$ cat config.mk
export PLATFORM = asap7
export DESIGN_NAME = lfsr_4bit
export DESIGN_NICKNAME = d
export VERILOG_FILES = /design/src/rtl/lfsr_4bit_pkg.sv /design/src/rtl/lfsr_4bit_core.sv /design/src/rtl/lfsr_4bit.sv
export SDC_FILE = /design/constraint.sdc
export NUM_CORES = 1
export LEC_CHECK = 0
export BUFFER_PORTS_ARGS = -buffer_cell BUFx4_ASAP7_75t_R
export CAP_MARGIN = 15
export CELL_PAD_IN_SITES_DETAIL_PLACEMENT = 0
export CELL_PAD_IN_SITES_GLOBAL_PLACEMENT = 1
export CORE_ASPECT_RATIO = 0.6
export CORE_MARGIN = 0.5
export CORE_UTILIZATION = 30
export CORNER = BC
export CTS_BUF_LIST = BUFx4_ASAP7_75t_R
export CTS_CLUSTER_DIAMETER = 50
export CTS_CLUSTER_SIZE = 25
export DETAILED_ROUTE_END_ITERATION = 8
export GPL_TIMING_DRIVEN = 0
export PLACE_DENSITY_LB_ADDON = 0.1
export SKIP_LAST_GASP = 1
export SLEW_MARGIN = 20
export SYNTH_ARGS = -nofsm -noshare
export SYNTH_HDL_FRONTEND = slang
export SYNTH_SLANG_ARGS = --single-unit
$ cat constraint.sdc
# times in ps, capacitances in fF
create_clock -name CLK -period 130 [get_ports CLK]
set_clock_uncertainty 15 [all_clocks]
set_input_delay 19.5 -clock CLK [delete_from_list [all_inputs] [get_ports CLK]]
set_output_delay 19.5 -clock CLK [all_outputs]
set_load 5 [all_outputs]
$ cat src/rtl/lfsr_4bit_pkg.sv
// Shared types and defaults for the seeded LFSR burst generator.
package lfsr_4bit_pkg;

  typedef enum logic [1:0] {
    ST_GEN    = 2'd0,
    ST_SERIAL = 2'd1,
    ST_DONE   = 2'd2
  } lfsr_state_e;

  // x^4 + x^3 + 1: maximal length, period 15
  localparam logic [3:0] DEFAULT_TAPS = 4'b1100;

endpackage

$ cat src/rtl/lfsr_4bit_core.sv
// Fibonacci LFSR register: seeded load, feedback shift, and zero-fill right shift for draining.
module lfsr_4bit_core #(
  parameter int               WIDTH = 4,
  parameter logic [WIDTH-1:0] TAPS  = 4'b1100
) (
  input  logic             clk,
  input  logic             load,
  input  logic [WIDTH-1:0] seed,
  input  logic             gen_en,
  input  logic             ser_en,
  output logic [WIDTH-1:0] r
);

  logic [WIDTH-1:0] r_d, r_q;
  logic             fb;

  always_comb begin
    fb  = ^(r_q & TAPS);
    r_d = r_q;
    if (load)
      // An all-zero register would never leave zero, so substitute 1.
      r_d = (seed == '0) ? WIDTH'(1) : seed;
    else if (gen_en)
      r_d = {r_q[WIDTH-2:0], fb};
    else if (ser_en)
      r_d = r_q >> 1;
  end

  always_ff @(posedge clk) r_q <= r_d;

  assign r = r_q;

endmodule

$ cat src/rtl/lfsr_4bit.sv
// Runs the LFSR GEN_CYCLES times after reset, then emits the register LSB-first with a valid strobe.
module lfsr_4bit
  import lfsr_4bit_pkg::*;
#(
  parameter int               WIDTH      = 4,
  parameter logic [WIDTH-1:0] TAPS       = DEFAULT_TAPS,
  parameter int               GEN_CYCLES = 8
) (
  input  logic             CLK,
  input  logic             RST,
  input  logic [WIDTH-1:0] seed,
  output logic             OUT,
  output logic             Valid
);

  localparam int               CNT_MAX  = (GEN_CYCLES > WIDTH) ? GEN_CYCLES : WIDTH;
  localparam int               CW       = $clog2(CNT_MAX + 1);
  localparam logic [CW-1:0]    GEN_LAST = CW'(GEN_CYCLES - 1);
  localparam logic [CW-1:0]    SER_LAST = CW'(WIDTH - 1);

  lfsr_state_e      state_d, state_q;
  logic [CW-1:0]    cnt_d, cnt_q;
  logic             out_d, out_q;
  logic             valid_d, valid_q;
  logic [WIDTH-1:0] r;

  lfsr_4bit_core #(.WIDTH(WIDTH), .TAPS(TAPS)) u_core (
    .clk    (CLK),
    .load   (RST),
    .seed   (seed),
    .gen_en (state_q == ST_GEN),
    .ser_en (state_q == ST_SERIAL),
    .r      (r)
  );

  always_comb begin
    state_d = state_q;
    cnt_d   = cnt_q;
    out_d   = 1'b0;
    valid_d = 1'b0;
    if (RST) begin
      state_d = ST_GEN;
      cnt_d   = '0;
    end else begin
      unique case (state_q)
        ST_GEN: begin
          if (cnt_q == GEN_LAST) begin
            cnt_d   = '0;
            state_d = ST_SERIAL;
          end else begin
            cnt_d = cnt_q + 1'b1;
          end
        end
        ST_SERIAL: begin
          out_d   = r[0];
          valid_d = 1'b1;
          cnt_d   = cnt_q + 1'b1;
          if (cnt_q == SER_LAST) state_d = ST_DONE;
        end
        ST_DONE: ;
        default: state_d = ST_DONE;
      endcase
    end
  end

  always_ff @(posedge CLK) begin
    state_q <= state_d;
    cnt_q   <= cnt_d;
    out_q   <= out_d;
    valid_q <= valid_d;
  end

  assign OUT   = out_q;
  assign Valid = valid_q;

endmodule

==> flow_summary_export.csv, run 1 <==
group,metric,value,unit
run_status,outcome,"finished with violations",
run_status,violations,"negative setup slack",
synthesis,synth_cells,66,
route,drc,0,
global_route,grt_max_degree,11,
sta,hold_viol,0,
sta,drv_slew,0,
setup_path,critPathMaxFanout,5,
setup_path,cp.arrival,157,ps
clock_tree,clkTransAtPathRegs,13,ps
setup_path,worstSetupEndpoint,"u_core.r[0]$_DFFE_PP_",
synthesis,synth_compound_area_frac,0.227,
final_layout,layout_commonest_cell,"DFFHQNx1",
route,num_vias,624,
power_and_ir_drop,vdd_drop_max,4.83,mV
setup_path,path_depth,4,
sta,max_freq,7.06,GHz
placed_design,dp_cells,102,
synthesis,ys_top_cells_by_area,"DFFHQNx1, INVx1, BUFx6f",
global_route,overflow,0,
sta,setup_ws,-11.7,ps
global_route,grt_usage,0.0509,
final_layout,nets,94,
synthesis,synth_seq_cells,12,
route,ant_nets,0,
sta,max_slew.worst_pin.slew,33.2,ps
setup_path,timing.rr.end,"u_core.r[0]$_DFFE_PP_",
setup_path,required,145,ps
clock_tree,clkLatencyLatePin,37,ps
setup_path,reg2reg_from,"state_q[1]$_SDFFE_PP0P_",
route,wl_m2,82,µm
sta,fin_crit,142,ps
setup_path,start_kind,"flip-flop",
placed_design,numPortBuffers,6,
clock_tree,cts.sinks,12,
synthesis,netlist_area,9.23,µm²
final_layout,final_cells,117,
route,wl_m3,65,µm
setup_path,slowest_stage,"DFFHQNx2",
sta,tns,-45.8,ps
route,wl_m4,15,µm
synthesis,synthesis.nets,72,
setup_path,r2r_slack,-12,ps
synthesis,netlist.area_leader.share,0.379,
setup_path,worst_path_dominant_cell_family,"flip-flops",
final_layout,final_cell_area,12.2,µm²
final_layout,layout-drive-gt1-share,0.586,
synthesis,seq_area_frac_synth,0.379,
placed_design,placed_cell_area,10.8,µm²
clock_tree,htree_levels,1,
sta,rsz0062_at_grt,"yes",
final_layout,area_delta_synth_final,32.7,%
floorplan,die_w,8.16,µm
power_and_ir_drop,p_per_area,27700,mW/mm²
synthesis,syn_area_per_cell,0.140,µm²
final_layout,final_cell_mix,"DFFHQNx1, INVx1, BUFx6f, BUFx4, BUFx2",
global_route,grt_pass1_wl,258,µm
sta,fin_hold_ws,1.12,ps
setup_path,critical_path.max_stage_delay,48,ps
final_layout,nFillCells,151,
sta,relSlewSlack,0.896,
floorplan,placementRows,15,
final_layout,n_antenna_cell,0,
synthesis,synth_xor_xnor_area_share,0.0348,
worst_hold_path,worstHoldPathCells,3,
setup_path,critPathKind,"flip-flop to flip-flop",
power_and_ir_drop,leakage,8.62,nW
synthesis,synth_comb_area_leader,"compound AO/OA/AOI/OAI gates",
sta,final-setup-viol-count,9,
floorplan,dieHeight,5.30,µm
synthesis,synth_top_area_cell,"DFFHQNx1",
synthesis,synth-simple-area-share,0.210,
route,routedWlPerCell,1.42,µm
clock_tree,cts_tree,"built",
synthesis,yosysWarnings,1,
setup_path,reg2reg_depth,4,
floorplan,dieArea,43.2,µm²
synthesis,synthAdderAreaFrac,0,
setup_path,crit_buf_inv,2,
route,dr.pass1.iters,4,
setup_path,path_cells,"BUFx6f, OR3x4, INVx2, AO211x2",
setup_path,critPathLaunch,"state_q[1]$_SDFFE_PP0P_",
synthesis,synth_cell_types,30,
setup_path,crit_path_end_kind,"flip-flop",
job,max-cap-violations,0,
floorplan,core_area,28.6,µm²
placed_design,dp_hpwl,113,µm
floorplan,io_pins,8,
clock_tree,cts_buffers,3,
clock_tree,clock_path_buffers,2,
final_layout,fin_util,0.427,
route,drtIter0Drc,5,
route,vias_per_cell,5.33,
placed_design,gp_congestion,0.473,
floorplan,start_util,0.322,
clock_tree,cts-root-buf,"BUFx4",
worst_hold_path,hp-class,"primary input to flip-flop",
route,routed_wl,166,µm
sta,fin_crit_sh,1.09,
route,highest_layer,"M5",
global_route,grt_pass1_vias,584,
[worst min path at each step]
stage	from	to
after floorplan	seed[3]	u_core.r[3]$_DFFE_PP_
after detailed placement	RST	cnt_q[1]$_SDFFE_PP0P_
after global routing	RST	u_core.r[2]$_DFFE_PP_
final	RST	u_core.r[2]$_DFFE_PP_
after global placement	RST	cnt_q[1]$_SDFFE_PP0P_
after CTS	RST	u_core.r[2]$_DFFE_PP_
[worst reg2reg max path, stage delays in order, from the launching register on]
cell      delay [ps]
DFFHQNx2          48
BUFx6f            18
OR3x4             32
INVx2              6
AO211x2           16
[cell type report]
type / instances / area [µm²] / share of cell area
buffer: 4 / 0.700 / 0.0571
inverter: 13 / 0.744 / 0.0607
multi-input combinational: 37 / 4.36 / 0.356
timing repair buffer: 17 / 1.68 / 0.137
tap: 30 / 0.875 / 0.0714
sequential: 12 / 3.53 / 0.288
clock inverter: 1 / 0.0583 / 0.00476
clock buffer: 3 / 0.306 / 0.0250
[report_power, final]
part	switching [mW]	internal [mW]	total [mW]	leakage [nW]
registers	0.0103	0.152	0.163	2.00
clock network	0.0515	0.0576	0.109	0.261
logic	0.0263	0.0410	0.0673	6.36
total	0.0881	0.251	0.339	8.62
[cells by family (layout without fill, tap and decap cells)]
group,count (synthesis),in the layout
and+or+nand+nor,19,19
DFF,12,12
xor gates and xnor gates,2,2
buffers and inverters,17,38
AOI/OAI and AO/OA,16,16
[sequential cells by signal, indices dropped and copies added (netlist names)]
signal and flops:
OUT 1, cnt_q 4, u_core.r 4, state_q 2, Valid 1
[metal layers]
metal	vias up	global-route usage
M1	264	-
M2	333	0.128
M3	21	0.0772
M4	6	0.0355
M5	0	0.0116
M6	0	0
M7	-	0
[Yosys cell counts]
cell and count:
DFFHQNx1 12, INVx1 11, AO21x1 3, BUFx6f 3, OR3x4 3, AND2x2 2, AND3x1 2, AOI21x1 2
NAND2x1 2, NOR2x1 2, OA211x2 2, OA21x2 2, OR2x2 2, XNOR2x2 2, AND4x1 1, AND5x1 1
AO211x2 1, AO221x1 1, AO221x2 1, AO32x1 1, AOI211x1 1, BUFx12f 1, INVx4 1, INVx5 1
NOR2x2 1, OA31x2 1, OAI21x1 1, OR3x1 1, OR4x1 1, OR4x2 1
[timing repair]
item | 4_1_cts | 5_1_grt
endpoints found under the hold margin | 9 | 0
resized for setup | 5 | 4
setup buffers | 2 | 1
endpoints found under the setup margin | 6 | 7
pin swaps | 0 | 4
cloned | 0 | 1
hold buffers | 7 | 0
[metrics by stage]
stage / power [mW] / setup slack [ps]
3_5_place_dp: 0.226 / -15.7
6_report: 0.339 / -11.7
3_3_place_gp: 0.226 / -15.0
2_1_floorplan: 0.215 / -12.1
5_1_grt: 0.349 / -14.0
4_1_cts: 0.341 / -9.90
(Power assumes the default switching activity.)
==> run 2: changes to the inputs <==
Clock period 130 ps to 170 ps, I/O delays scaled along.
==> run 2 against run 1 <==
  * Worst setup slack better by 39 ps
  * Combinational power is 30% lower
  * Register-to-register slack better by 39 ps
  * Power is 25% lower
  * Highest routed layer unchanged
  * The flow now finishes without violations
  * Final area is 7.1% lower
  * Hold slack worse by 0.78 ps
  * Via count is 8.5% lower
  * Non-clock buffer count is 7 lower
  * Core utilization is 3.1 points lower
  * Largest cell class unchanged
  * First-iteration DRC count grew to 3.4 times the previous value
  * Critical endpoint unchanged
  * Critical path depth stayed put
  * Critical path type unchanged
  * Cell count is 6.0% lower
==> flow_summary_export.csv, run 2 (synthesis results as in run 1) <==
group,metric,value,unit
run_status,outcome,"finished, final reports clean",
clock_tree,htree_levels,1,
sta,final-setup-viol-count,0,
clock_tree,cts.sinks,12,
clock_tree,clkTransAtPathRegs,13,ps
worst_hold_path,hp-class,"primary input to flip-flop",
sta,fin_crit,143,ps
power_and_ir_drop,p_per_area,22400,mW/mm²
sta,hold_viol,0,
clock_tree,cts_tree,"built",
sta,max_slew.worst_pin.slew,38.7,ps
global_route,overflow,0,
final_layout,layout-drive-gt1-share,0.475,
floorplan,die_w,8.16,µm
final_layout,final_cells,110,
setup_path,cp.arrival,157,ps
setup_path,critPathKind,"flip-flop to flip-flop",
placed_design,dp_cells,102,
floorplan,placementRows,15,
final_layout,multiInputGateArea,4.36,µm²
route,routedWlPerCell,1.40,µm
final_layout,layout_commonest_cell,"DFFHQNx1",
sta,fin_hold_ws,0.340,ps
final_layout,seqCellArea,3.50,µm²
global_route,grt_usage,0.0510,
sta,tns,0,ps
clock_tree,clkLatencyLatePin,37,ps
route,drtIter0Drc,17,
global_route,grt_pass1_wl,262,µm
sta,fin_crit_sh,0.840,
sta,drv_slew,0,
placed_design,dp_hpwl,109,µm
route,ant_nets,0,
clock_tree,cts-root-buf,"BUFx4",
floorplan,io_pins,8,
final_layout,area_delta_synth_final,23.2,%
power_and_ir_drop,finalPower,0.255,mW
final_layout,nets,87,
final_layout,n_antenna_cell,0,
power_and_ir_drop,vdd_drop_max,4.13,mV
setup_path,critPathMaxFanout,10,
route,vias_per_cell,5.19,
global_route,grt_pass1_vias,563,
route,dr.pass1.iters,4,
route,routed_wl,154,µm
final_layout,nFillCells,153,
clock_tree,clock_path_buffers,2,
job,max-cap-violations,0,
setup_path,crit_path_end_kind,"flip-flop",
route,num_vias,571,
global_route,grt_max_degree,11,
floorplan,core_area,28.6,µm²
sta,relSlewSlack,0.879,
floorplan,start_util,0.322,
sta,max_freq,7.00,GHz
clock_tree,cts_setup_buffers,0,
clock_tree,cts_buffers,3,
route,drc,0,
floorplan,dieHeight,5.30,µm
floorplan,dieArea,43.2,µm²
placed_design,gp_congestion,0.473,
setup_path,start_kind,"flip-flop",
sta,rsz0062_at_grt,"no",
setup_path,r2r_slack,27,ps
placed_design,numPortBuffers,6,
power_and_ir_drop,leakage,7.33,nW
setup_path,required,185,ps
final_layout,final_cell_mix,"DFFHQNx1, INVx1, BUFx4, BUFx2",
==> run 2: cell count changes in the layout (fill, tap and decap cells not counted) <==
cell      change
BUFx2         -3
BUFx3         -2
BUFx4         +2
BUFx6f        -4
DFFHQNx1      +2
DFFHQNx2      -2
INVx1         +4
INVx2         -3
INVx3         -1
==> run 2: layout make-up <==
cell class,instances,area share
sequential,12,0.308
tap,30,0.0769
clock buffer,3,0.0269
multi-input combinational,37,0.383
inverter,13,0.0590
timing repair buffer,10,0.0795
buffer,4,0.0615
clock inverter,1,0.00513
==> run 2: power by group <==
group	switching, mW	internal [mW]
clock network	0.0395	0.0440
registers	0.00823	0.116
logic	0.0189	0.0280
==> run 2: routing by layer <==
| metal | routed length, µm | global-route usage |
|---|---|---|
| M5 | 2 | 0.0148 |
| M7 | 0 | 0 |
| M6 | 0 | 0 |
| M4 | 14 | 0.0298 |
| M2 | 77 | 0.133 |
| M3 | 60 | 0.0756 |
==> run 2: per-stage QoR <==
step                      utilization  setup slack (ps)  cell area (µm²)
after global placement          0.374              23.2             10.7
after global routing            0.397              25.0             11.4
after detailed placement        0.374              23.2             10.7
after floorplan                     -              26.3             9.23
final                           0.397              27.2             11.4
after CTS                       0.397              27.7             11.4
==> run 2: path summary, 6_finish.rpt <==
kind                            cells after the start               endpoint                    start
worst min-delay path                                2  u_core.r[1]$_DFFE_PP_                  seed[1]
worst max-delay path                                4  u_core.r[0]$_DFFE_PP_  state_q[1]$_SDFFE_PP0P_
worst min register to register                      2         OUT$_SDFF_PP0_    u_core.r[0]$_DFFE_PP_
worst max register to register                      4  u_core.r[0]$_DFFE_PP_  state_q[1]$_SDFFE_PP0P_
==> run 2: critical path, cell delays in order, from the launching register on <==
cell,delay [ps]
DFFHQNx1,43
BUFx6f,20
OR3x4,32
INVx1,7
AO211x2,17
==> run 2: timing repair <==
item | in CTS | in global routing
gates resized for setup | 0 | 0
hold buffers | 4 | 0
hold endpoints to repair | 5 | 0
